[config.mk]
export PLATFORM = ihp-sg13g2
export DESIGN_NAME = vga_frame_rd_sched
export DESIGN_NICKNAME = d
export VERILOG_FILES = /design/src/rtl/vga_frame_rd_sched.sv
export SDC_FILE = /design/constraint.sdc
export NUM_CORES = 1
export LEC_CHECK = 0
export ABC_CLOCK_PERIOD_IN_PS = 2600
export BUFFER_PORTS_ARGS = -buffer_cell sg13g2_buf_1
export CORE_AREA = 18 18 100 103
export CTS_CLUSTER_DIAMETER = 60
export DETAILED_ROUTE_END_ITERATION = 7
export DIE_AREA = 0 0 118 121
export GPL_ROUTABILITY_DRIVEN = 0
export GPL_TIMING_DRIVEN = 0
export PLACE_DENSITY = 0.92
export SLEW_MARGIN = 25
export SYNTH_ARGS = -nofsm -noshare
export SYNTH_HDL_FRONTEND = slang
export SYNTH_SLANG_ARGS = --single-unit
[constraint.sdc]
create_clock -name clk -period 2.6 [get_ports clk]
set_input_delay 0 -clock clk [delete_from_list [all_inputs] [get_ports clk]]
set_output_delay 0 -clock clk [all_outputs]
set_load 0.05 [all_outputs]
[src/rtl/vga_frame_rd_sched.sv]
// Frame read scheduler: issues one DDR burst at a time to keep the VGA pixel FIFO filled,
// flushes the FIFO and latches the display buffer at each frame start, and flags underflow.
`timescale 1ns/1ps
module vga_frame_rd_sched #(
    parameter int unsigned       FRAME_PIXELS = 307200,
    parameter int unsigned       BURST_PIX    = 64,
    parameter int unsigned       BURST_BYTES  = 256,
    parameter int unsigned       ADDR_W       = 29,
    parameter logic [ADDR_W-1:0] BASE_ADDR0   = '0,
    parameter logic [ADDR_W-1:0] BASE_ADDR1   = ADDR_W'(32'h0200000),
    parameter int unsigned       FIFO_DEPTH   = 1024,
    parameter int unsigned       LVL_W        = 11,
    parameter int unsigned       FLUSH_CYC    = 4
) (
    input  logic              clk,
    input  logic              rst_n,
    input  logic              vsync,
    input  logic              pix_req,
    input  logic              fifo_empty,
    input  logic [LVL_W-1:0]  fifo_level,
    input  logic              wr_frame_done,
    input  logic              wr_buf,
    output logic              rd_req,
    output logic [ADDR_W-1:0] rd_addr,
    input  logic              rd_ack,
    input  logic              rd_done,
    output logic              fifo_rst,
    output logic              rd_buf_sel,
    output logic              underflow
);
    localparam int unsigned BURSTS = FRAME_PIXELS / BURST_PIX;
    localparam int unsigned CNT_W  = (BURSTS > 1) ? $clog2(BURSTS) : 1;
    localparam int unsigned FL_W   = (FLUSH_CYC > 1) ? $clog2(FLUSH_CYC) : 1;
    localparam int unsigned SUM_W  = LVL_W + 1;

    typedef enum logic [2:0] {S_IDLE, S_FLUSH, S_SPACE, S_REQ, S_WAIT, S_DONE} state_t;

    state_t            state;
    logic              vsync_d;
    logic              frame_start;
    logic              has_space;
    logic              flush_entry;
    logic              latest_buf;
    logic              latest_valid;
    logic              pending_restart;
    logic [CNT_W-1:0]  burst_cnt;
    logic [FL_W-1:0]   flush_cnt;
    logic [ADDR_W-1:0] base_addr;

    assign frame_start = vsync & ~vsync_d;
    // Level sum is one bit wider than the level so it can never wrap.
    assign has_space   = ({1'b0, fifo_level} + SUM_W'(BURST_PIX)) <= SUM_W'(FIFO_DEPTH);
    assign base_addr   = rd_buf_sel ? BASE_ADDR1 : BASE_ADDR0;

    // A burst in flight is never aborted: a restart seen in REQ/WAIT waits for rd_done.
    always_comb begin
        flush_entry = 1'b0;
        case (state)
            S_IDLE, S_SPACE, S_DONE: flush_entry = frame_start;
            S_WAIT:                  flush_entry = rd_done & (pending_restart | frame_start);
            default:                 flush_entry = 1'b0;
        endcase
    end

    always_ff @(posedge clk) begin
        if (!rst_n) begin
            state           <= S_IDLE;
            vsync_d         <= 1'b0;
            latest_buf      <= 1'b0;
            latest_valid    <= 1'b0;
            pending_restart <= 1'b0;
            burst_cnt       <= '0;
            flush_cnt       <= '0;
            rd_req          <= 1'b0;
            rd_addr         <= '0;
            fifo_rst        <= 1'b0;
            rd_buf_sel      <= 1'b0;
            underflow       <= 1'b0;
        end else begin
            vsync_d <= vsync;

            if (wr_frame_done) begin
                latest_buf   <= wr_buf;
                latest_valid <= 1'b1;
            end

            if (flush_entry) begin
                underflow <= 1'b0;
            end else if (pix_req & fifo_empty & ~fifo_rst) begin
                underflow <= 1'b1;
            end

            if (flush_entry) begin
                state           <= S_FLUSH;
                fifo_rst        <= 1'b1;
                flush_cnt       <= '0;
                burst_cnt       <= '0;
                pending_restart <= 1'b0;
                rd_req          <= 1'b0;
                rd_buf_sel      <= latest_valid & latest_buf;
            end else begin
                case (state)
                    S_FLUSH: begin
                        if (flush_cnt == FL_W'(FLUSH_CYC - 1)) begin
                            fifo_rst <= 1'b0;
                            state    <= S_SPACE;
                        end else begin
                            flush_cnt <= flush_cnt + FL_W'(1);
                        end
                    end
                    S_SPACE: begin
                        if (has_space) begin
                            rd_addr <= base_addr + ADDR_W'(burst_cnt) * ADDR_W'(BURST_BYTES);
                            rd_req  <= 1'b1;
                            state   <= S_REQ;
                        end
                    end
                    S_REQ: begin
                        if (frame_start) pending_restart <= 1'b1;
                        if (rd_ack) begin
                            rd_req <= 1'b0;
                            state  <= S_WAIT;
                        end
                    end
                    S_WAIT: begin
                        if (frame_start) pending_restart <= 1'b1;
                        if (rd_done) begin
                            burst_cnt <= burst_cnt + CNT_W'(1);
                            state     <= (burst_cnt == CNT_W'(BURSTS - 1)) ? S_DONE : S_SPACE;
                        end
                    end
                    default: ;
                endcase
            end
        end
    end
endmodule

== Word level (Yosys, flattened, before mapping) ==
Cells that the tools add are included.

* Bits in read-only memories: 0
* Memory bits (writable): 0
* Memories kept: 0
* Register bits: 55
* Logic and storage cells: 76
* Bits in latches: 0
* Input port bits: 20
* Output and inout port bits: 33

* Eq/ne operators: 15
* Shift-type cells: 0
* Add/sub/neg operators: 4
* Reductions and logical operators: 17
* Div/mod/pow operators: 0
* Mux-type cells: 15
* Multiply operators: 0
* Magnitude comparators: 1
* Bitwise logic cells: 11

{| class="wikitable"
|+ Operators with widths
! cell !! count
|-
| $add A22 B21 Y23 || 1
|-
| $mux W22 || 1
|-
| $mux W3 || 5
|-
| $add A13 B1 Y13 const B || 1
|-
| $eq A13 B13 Y1 const B || 1
|-
| $add A11 B7 Y12 const B || 1
|-
| $le A12 B11 Y1 const B || 1
|-
| $ne A3 B3 Y1 const B || 4
|-
| $pmux W3 S4 || 1
|-
| $reduce_and A5 Y1 || 2
|-
| $ne A2 B2 Y1 const B || 4
|-
| $reduce_and A2 Y1 || 4
|-
| $eq A3 B2 Y1 const B || 2
|-
| $eq A3 B3 Y1 const B || 2
|-
| $mux W1 || 6
|-
| $reduce_and A3 Y1 || 2
|-
| $reduce_bool A2 Y1 || 3
|-
| $and A1 B1 Y1 || 5
|-
| $not A1 Y1 || 5
|-
| $reduce_bool A5 Y1 || 1
|-
| $pmux W1 S2 || 2
|-
| $reduce_bool A4 Y1 || 1
|-
| $reduce_or A2 Y1 || 2
|-
| $eq A3 B1 Y1 const B || 1
|-
| 5 further kinds || 5
|}

== Logic depth before layout (Yosys ltp) ==
Gate-level depths: netlist (run 1).

* Word-level depth: 7
* Gate-level depth with buffers: 7
* Mapped depth without buffers: 5

== Worst setup path after synthesis (run 1) ==
OpenSTA, ideal clock, no wires.

* Kind: reg2reg
* Start: register state[1]
* End: register rd_addr[15]
* Arrival time: 1015 ps
* Buffers on the path: 2
* Setup time: 118 ps
* Required time: 2482 ps
* Period minus slack after synthesis: 1133 ps
* Cell stages (with the launch flop): 8
* Setup slack: 1467 ps
* Path through: dfrbpq_1 -> buf_8 -> nand3b_1 -> o21ai_1 -> nand3_1 -> nor2b_2 -> buf_8 -> mux2_1

* Word-level cells in the longest chain between the ends: 5
* Elaborated cells between the ends (all ways): 8
* Classes of those cells: eq/ne (3); mux (1); bitwise (1); reduce/logical (3)

{| class="wikitable"
|+ RTL lines
! what !! line !! RTL
|-
| start: declaration || 38 || <nowiki>state_t state;</nowiki>
|-
| start signal: assignment || 129 || <nowiki>state <= (burst_cnt == CNT_W'(BURSTS - 1)) ? S_DONE : S_SPACE;</nowiki>
|-
| $eq A3 B2 Y1, or another cell as far along || 58, 102 ||
|-
| $reduce_or A3 Y1 || 58 || <nowiki>case (state)</nowiki>
|-
| $pmux W1 S2 || 58 ||
|-
| $not A1 Y1 (no line) || -- ||
|-
| $reduce_and A3 Y1 (no line) * || -- ||
|-
| end signal: assignment || 113 || <nowiki>rd_addr <= base_addr + ADDR_W'(burst_cnt) * ADDR_W'(BURST_BYTES);</nowiki>
|-
| end: declaration || 24 || <nowiki>output logic [ADDR_W-1:0] rd_addr,</nowiki>
|}

Every way passes the cells marked *; elsewhere a longest branch is shown, timed or not.
A chain may end at the register's enable or synchronous reset.

== Worst setup path after layout (run 1) ==
* Start: register state[1]
* End: register rd_addr[19]

Same word-level chain as after synthesis.

==> flow_summary.json, run 1 <==
{
  "cts_buffer_depth": 2,
  "synth-seq-cells": 40,
  "yosys_warnings": 1,
  "die_h_um": 121,
  "synthCells": 223,
  "ios": 53,
  "crit_slowest_cell": "nand3_1",
  "routed_wl_um": 6653,
  "drtIter0Drc": 79,
  "core_area_um2": 6786,
  "min_path_type": "input pin to flip-flop",
  "worstSetupPathType": "flip-flop to flip-flop",
  "grt_pass1_wl_um": 10680,
  "tapCellCount": 0,
  "start_util_pct": 55.64,
  "fmax_ghz": 0.5700,
  "ir_drop_mv": 1.517,
  "ys.flop_type": "dfrbpq_1",
  "yosys.area.top_type_share_pct": 51.90,
  "cp-end-kind": "flip-flop",
  "clkSinkCount": 40,
  "h-tree-depth": 3,
  "area_growth_pct": 24.51,
  "grt_overflow": 0,
  "critical_path.top_delay_family": "simple AND/OR/NAND/NOR gates",
  "dr.pass1.iters": 4,
  "antenna_found_initial": 0,
  "synth_top_cells_by_count": "dfrbpq_1, and2_1, nor2_1, buf_1, nand2_1",
  "syn_avg_cell_area_um2": 16.93,
  "clkTransAtPathRegs_ns": 0.04,
  "leakage_nw": 152.0,
  "synth.distinct_cells": 32,
  "rsz0062_at_grt": "false",
  "netlist_top_cells_area": "dfrbpq_1, and2_1, mux2_1",
  "cp-start-kind": "flip-flop",
  "track_usage_pct": 7.034,
  "die_w_um": 118,
  "design_area_um2": 4701,
  "cts_root_buffer": "buf_4",
  "die_area_um2": 14280,
  "cts_buffers": 9,
  "post-cts-setup-buffers": 0,
  "post-route-period-util_pct": 67.48,
  "drive_gt1_share_pct": 5.389,
  "place_area_um2": 4473,
  "rows": 22,
  "cp.arrival_ns": 1.86,
  "cts_tree": "built",
  "vias": 1632,
  "crit_chain": "buf_8 > buf_1 > nand3b_1 > o21ai_1 > nand3_1 > nor2b_2 > buf_8 > buf_1 > mux2_1",
  "drv_cap": 0,
  "setup_violations": 0,
  "worstMarginPinSlew_ns": 0.2690,
  "dp_hpwl_um": 5189,
  "io_buffers": 36,
  "fin_crit_ns": 1.754,
  "crit_required_ns": 2.71,
  "via_per_inst": 4.886,
  "powerDensity_nw_per_um2": 251.0,
  "critPathMaxFanout": 8,
  "slew-limit-headroom_pct": 89.27,
  "cpPeakStageDelay_ns": 0.24,
  "slew_violations": 0,
  "wl_per_cell_um": 19.92,
  "finalClockSkew_ns": 0.005414,
  "outcome": "completed",
  "fillCellCount": 329,
  "final_antenna_net_count": 0,
  "num_antenna_cells": 0,
  "holdWs_ns": 0.01177,
  "finalPower_mw": 1.180,
  "ctsResizeCount": 0,
  "grt_pass1_vias": 1760,
  "synth.most_common_cell": "dfrbpq_1",
  "grt_max_degree": 9,
  "drv_fanout": 0,
  "seq_area_frac_synth_pct": 51.90,
  "insertion_delay_ns": 0.23,
  "finalHoldViolations": 0,
  "synthesis.area_um2": 3776,
  "cts_hold_buf": 6,
  "yosys.area.top_type": "dfrbpq_1",
  "fin_tns_setup_ns": 0,
  "critical_path_buf_inv_count": 4,
  "drcViolationCount": 0,
  "fin_nets": 356
}
==> worst min-delay path, stage by stage <==
cell	delay, ns
buf_1	0.07
nand2b_1	0.08
a21oi_1	0.06
==> final cells by class <==
class / instances / area [um^2] / area share [%]
inverter: 8 / 43.55 / 0.9263
sequential: 40 / 1960 / 41.68
clock buffer: 9 / 130.6 / 2.779
tie: 55 / 399.2 / 8.491
multi-input combinational: 151 / 1566 / 33.31
timing repair buffer: 49 / 410.1 / 8.722
buffer: 22 / 192.3 / 4.091
==> flip-flops by register name, summed over array words and instances, names as in the netlist <==
register,count
flush_cnt,2
state,3
latest_buf,1
latest_valid,1
rd_req,1
rd_addr,14
vsync_d,1
underflow,1
pending_restart,1
burst_cnt,13
rd_buf_sel,1
fifo_rst,1
==> cell usage in the layout, fill, tap and decap left out, types with 2 or more instances in the layout <==
master / synthesis / routed
nand2b_1: 8 / 8
o21ai_1: 9 / 9
nand4_1: 5 / 5
nor3_1: 4 / 4
and2_1: 29 / 29
nand3_1: 3 / 3
buf_1: 20 / 63
tielo: 1 / 15
a21o_1: 2 / 2
buf_8: 2 / 2
buf_4: 0 / 9
dlygate4sd3_1: 0 / 6
xnor2_1: 5 / 5
nor2_1: 23 / 23
inv_1: 8 / 8
mux2_2: 4 / 4
nor2b_1: 3 / 3
mux2_1: 10 / 10
tiehi: 1 / 40
a21oi_1: 10 / 10
nand3b_1: 2 / 2
dfrbpq_1: 40 / 40
xor2_1: 7 / 7
and3_1: 3 / 3
nand2_1: 15 / 15
==> path summary, 6_finish.rpt <==
check	to	from	slack, ns	cells after the start
setup / recovery	rd_addr[19]	state[1]	0.85	9
hold reg to reg	underflow	underflow	0.29	2
hold / removal	latest_buf	wr_frame_done	0.01	3
setup reg to reg	rd_addr[19]	state[1]	0.85	9
==> power breakdown <==
part / internal [mW] / total (mW) / switching [mW]
clock: 0.127 / 0.256 / 0.130
sequential: 0.840 / 0.844 / 0.00417
combinational: 0.0241 / 0.0797 / 0.0555
==> layer usage <==
layer	track usage, %	vias to the layer above	routed length [um]
Metal5	0	-	0
Metal4	0.3459	0	239
Metal3	10.22	31	2786
Metal2	18.89	682	3627
Metal1	-	919	-
==> stage by stage <==
stage	util, %	setup WS [ns]	instances
after floorplan	-	1.467	276
after global placement	65.16	1.303	312
after detailed placement	65.91	0.8916	319
after CTS	69.28	0.8678	334
after global routing	69.28	0.7322	334
final	69.28	0.8455	334
==> logic make-up (layout without fill, tap and decap cells) <==
family                 count (synthesis)  count (layout)  synth area share, %
other                                  2              55               0.3844
AND/OR/NAND/NOR                      103             103                24.41
flip-flops                            40              40                51.90
AO/OA/AOI/OAI                         22              22                5.525
buffers and inverters                 30              88                6.247
multiplexers                          14              14                6.920
XOR/XNOR                              12              12                4.613
(Power assumes the default switching activity.)
==> run 2, diff against run 1 <==
- ABC_CLOCK_PERIOD_IN_PS: 2600 -> 1770
- CORE_AREA: 18 18 100 103 -> 18 18 103 106
- DIE_AREA: 0 0 118 121 -> 0 0 121 124
- PLACE_DENSITY: 0.92 -> 0.87
- clock period: 2.6 -> 1.77 ns (I/O delays scaled with it)
==> flow_summary.json, run 2 (synthesis results as in run 1) <==
{
  "cp-end-kind": "flip-flop",
  "largest_registers": "rd_addr x14, burst_cnt x13, state x3",
  "dr.pass1.iters": 4,
  "top_register": "rd_addr",
  "place_ws_ns": 0.08435,
  "rsz0062_at_grt": "false",
  "cpPeakStageDelay_ns": 0.19,
  "routed_wl_um": 6362,
  "timing.rr.start": "state[1]",
  "num_antenna_cells": 0,
  "crit_chain": "buf_8 > buf_1 > nand2b_1 > nor3_1 > o21ai_1 > nor2b_2 > buf_8 > buf_2 > mux2_1",
  "tapCellCount": 0,
  "final_cell_mix": "buf_1, dfrbpq_1, tiehi",
  "ios": 53,
  "dp_hpwl_um": 5152,
  "cp.arrival_ns": 1.62,
  "crit_slowest_cell": "dfrbpq_1",
  "worstMarginPinSlew_ns": 0.2621,
  "drv_cap": 0,
  "utilization_pct": 64.13,
  "fin_ws_ns": 0.2513,
  "critical_path.top_delay_family": "buffers and inverters",
  "h-tree-depth": 3,
  "grt_overflow": 0,
  "critical_path_buf_inv_count": 4,
  "min_path_cells": 3,
  "grt_busiest_layer": "Metal2",
  "hp-start": "wr_frame_done",
  "clkSinkCount": 40,
  "insertion_delay_ns": 0.22,
  "leakage_nw": 185.8,
  "whs_endpoint": "latest_buf",
  "rows": 23,
  "fin_tns_setup_ns": 0,
  "grt_pass1_vias": 1670,
  "track_usage_pct": 6.339,
  "fmax_ghz": 0.6584,
  "core_area_um2": 7345,
  "post-route-period-util_pct": 85.80,
  "slew_violations": 0,
  "start_util_pct": 51.41,
  "drtIter0Drc": 68,
  "reg2reg_slack_ns": 0.25,
  "globalRoutemetal4Util_pct": 0,
  "largest_reg_flops": 14,
  "setup_violations": 0,
  "drcViolationCount": 0,
  "critPathMaxFanout": 8,
  "die_h_um": 124,
  "mostFrequentLayoutCell": "buf_1",
  "drv_fanout": 0,
  "vias": 1601,
  "cpMostUsedCell": "buf_8",
  "die_area_um2": 15000,
  "clkTransAtPathRegs_ns": 0.04,
  "min_path_type": "input pin to flip-flop",
  "dp.cells": 319,
  "cp-start-kind": "flip-flop",
  "worstSetupPathType": "flip-flop to flip-flop",
  "r2r_cells": 9,
  "antenna_found_initial": 0,
  "wl_per_cell_um": 18.99,
  "fin_nets": 357,
  "die_w_um": 121,
  "reg2reg_to": "rd_addr[19]",
  "slew-limit-headroom_pct": 89.55,
  "io_buffers": 36,
  "finalClockSkew_ns": 0.004341,
  "cts_root_buffer": "buf_4",
  "gr-usage-metal2_pct": 17.00,
  "grt_max_degree": 9,
  "grt_pass1_wl_um": 10370,
  "area_growth_pct": 24.75,
  "powerDensity_nw_per_um2": 367.3,
  "via_per_inst": 4.779,
  "grt_util_metal3_pct": 9.133,
  "final_antenna_net_count": 0,
  "fin_cells": 335,
  "finalHoldViolations": 0,
  "cts_buffer_depth": 2,
  "outcome": "completed",
  "ir_drop_mv": 5.527,
  "cts_tree": "built",
  "drive_gt1_share_pct": 5.672,
  "fin_crit_ns": 1.519,
  "cts_buffers": 9,
  "crit_required_ns": 1.87
}
[run 2: changes by cell type in the layout (fill, tap and decap cells not counted), sizes merged]
cell,previous run,this run
buf,74,75
[run 2: worst max-delay path by stage]
stage                  start           to  cells after the start
detailed placement  state[1]  rd_addr[19]                      9
global placement    state[1]  rd_addr[21]                      7
floorplan           state[1]  rd_addr[15]                      7
global route        state[1]  rd_addr[18]                      9
CTS                 state[1]  rd_addr[19]                      9
finish              state[1]  rd_addr[19]                      9
[run 2: routing by layer]
metal,part of all wire [%],wire length (um),vias up
Metal1,-,-,925
Metal2,57,3624,640
Metal3,41,2631,36
Metal4,1.7,105,0
Metal5,0,0,-
[run 2: layout make-up]
type                    count  area (um^2)
inverters                   8        43.55
repair buffers             50        419.1
multi-input cells         151         1566
flip-flops and latches     40         1960
plain buffers              22        192.3
tie cells                  55        399.2
fillers                   379         2635
clock buffers               9        130.6
[run 2: tightest hold or removal path: stages]
cell and delay (ns):
buf_1 0.07, nand2b_1 0.08, a21oi_1 0.06
[run 2: where the power goes]
group          internal (mW)  switching, mW
logic                 0.0360         0.0807
registers               1.23        0.00603
clock network          0.186          0.188
total                   1.46          0.275
[run 2: what timing repair did]
action                                  4_1_cts  5_1_grt
gates resized for setup                       0        1
hold endpoints to repair                      4        0
endpoints found under the setup margin        0        8
setup buffers                                 0        1
hold buffers                                  6        0
[run 2: through the flow]
stage          total power, mW  area [um^2]  hold WS (ns)
2_1_floorplan            1.332         4160       0.08654
3_3_place_gp             1.352         4422        0.1643
3_5_place_dp             1.358         4473        0.1715
4_1_cts                  1.740         4701       0.01457
5_1_grt                  1.791         4710       0.02496
6_report                 1.730         4710       0.03163
==> run 3, diff against run 2 <==
- CORE_AREA: 18 18 103 106 -> 18 18 102 137
- DIE_AREA: 0 0 121 124 -> 0 0 120 155
- PLACE_DENSITY: 0.87 -> 0.69
- SETUP_SLACK_MARGIN: not set -> 0.15
==> flow_summary.json, run 3 (synthesis results as in run 1) <==
{
  "finalClockSkew_ns": 0.004889,
  "ios": 53,
  "die_h_um": 155,
  "fin_nets": 359,
  "worstMarginPinSlew_ns": 0.2651,
  "grt_overflow": 0,
  "outcome": "completed",
  "metal4_length_um": 157,
  "post-route-period-util_pct": 82.01,
  "start_util_pct": 38.58,
  "cts_tree": "built",
  "crit_chain": "buf_8 > buf_1 > nand2b_1 > nor3_1 > o21ai_1 > nor2b_2 > buf_8 > buf_2 > mux2_1",
  "cpPeakStageDelay_ns": 0.20,
  "fin_crit_ns": 1.452,
  "metal3_length_um": 2651,
  "cts_root_buffer": "buf_4",
  "dr.pass1.iters": 4,
  "final_antenna_net_count": 0,
  "hp-start": "pix_req",
  "drcViolationCount": 0,
  "clkTransAtPathRegs_ns": 0.04,
  "r2r_cells": 9,
  "grt_pass1_vias": 1751,
  "num_antenna_cells": 0,
  "h-tree-depth": 3,
  "vias": 1640,
  "drtIter0Drc": 86,
  "cts_buffers": 9,
  "antenna_found_initial": 0,
  "min_path_cells": 4,
  "grt_pass1_wl_um": 10820,
  "holdWs_ns": 0.02888,
  "clkSinkCount": 40,
  "place_ws_ns": 0.02730,
  "dp_hpwl_um": 5329,
  "ir_drop_mv": 3.064,
  "fin_tns_setup_ns": 0,
  "reg2reg_to": "rd_addr[8]",
  "leakage_nw": 332.2,
  "setup_violations": 0,
  "area_growth_pct": 25.23,
  "die_area_um2": 18600,
  "cp-end-kind": "flip-flop",
  "fmax_ghz": 0.6889,
  "crit_slowest_cell": "dfrbpq_1",
  "crit_required_ns": 1.88,
  "die_w_um": 120,
  "fin_ws_ns": 0.3185,
  "finalHoldViolations": 0,
  "cts_buffer_depth": 2,
  "top_register": "rd_addr",
  "routed_wl_um": 6720,
  "drive_gt1_share_pct": 6.231,
  "slew-limit-headroom_pct": 89.43,
  "largest_registers": "rd_addr x14, burst_cnt x13, state x3",
  "core_area_um2": 9787,
  "whs_endpoint": "underflow",
  "largest_reg_flops": 14,
  "cp-start-kind": "flip-flop",
  "io_buffers": 36,
  "cpMostUsedCell": "buf_8",
  "drv_fanout": 0,
  "via_per_inst": 4.866,
  "drv_cap": 0,
  "timing.rr.start": "state[1]",
  "fin_cells": 337,
  "rows": 31,
  "slew_violations": 0,
  "reg2reg_slack_ns": 0.32,
  "insertion_delay_ns": 0.22,
  "min_path_type": "input pin to flip-flop",
  "powerDensity_nw_per_um2": 368.4,
  "track_usage_pct": 5.417,
  "final_cell_mix": "buf_1, dfrbpq_1, tiehi",
  "mostFrequentLayoutCell": "buf_1",
  "wl_per_cell_um": 19.94,
  "routedLengthmetal2_um": 3912,
  "grt_max_degree": 9,
  "critPathMaxFanout": 8,
  "worstSetupPathType": "flip-flop to flip-flop",
  "dp.cells": 319,
  "cp.arrival_ns": 1.56,
  "utilization_pct": 48.31,
  "tapCellCount": 0,
  "rsz0062_at_grt": "true"
}
-- run 3: cell count changes in the layout (fill, tap and decap cells not counted), sizes merged --
cell  before  now
buf       75   77
-- run 3: how the worst max path moves through the flow --
stage	from	endpoint	slack (ns)	cells past startpoint
6_report	state[1]	rd_addr[8]	0.32	9
4_1_cts	state[1]	rd_addr[8]	0.20	9
5_1_grt	state[1]	rd_addr[8]	0.14	9
2_1_floorplan	state[1]	rd_addr[15]	0.64	7
3_5_place_dp	state[1]	rd_addr[8]	0.03	9
3_3_place_gp	state[1]	rd_addr[19]	0.43	7
-- run 3: repair_timing --
action,CTS,global route
pin swaps,0,0
endpoints found under the hold margin,4,0
hold buffers,6,0
resized for setup,1,2
setup buffers,2,1
endpoints found under the setup margin,8,23
-- run 3: final cells by class --
cell class,count,area (um^2)
Tie cell,55,399.2
Inverter,8,43.55
Clock buffer,9,130.6
Multi-Input combinational cell,151,1566
Timing Repair Buffer,52,437.3
Sequential cell,40,1960
Buffer,22,192.3
Fill cell,601,5059
-- run 3: power by group --
part           switching [mW]  internal, mW  total, mW
clock network           0.197         0.186      0.384
logic                  0.0823        0.0372      0.120
registers             0.00598          1.23       1.24
-- run 3: per-layer routing --
layer   GRT usage, %  share of wire (%)
Metal2         14.69                 58
Metal3         7.750                 39
Metal4             0                2.3
Metal5             0                  0
-- run 3: stage by stage --
| step | instance area [um^2] | power (mW) |
|---|---|---|
| finish | 4728 | 1.742 |
| global route | 4728 | 1.801 |
| CTS | 4717 | 1.752 |
| detailed placement | 4473 | 1.360 |
| global placement | 4422 | 1.354 |
| floorplan | 4160 | 1.332 |
-- run 3: worst max-delay path: cells and delay by family (launching register included) --
family | cells | cell delay, ns
multiplexers | 1 | 0.19
buffers and inverters | 4 | 0.48
AND/OR/NAND/NOR | 3 | 0.32
AO/OA/AOI/OAI | 1 | 0.14
flip-flops | 1 | 0.20
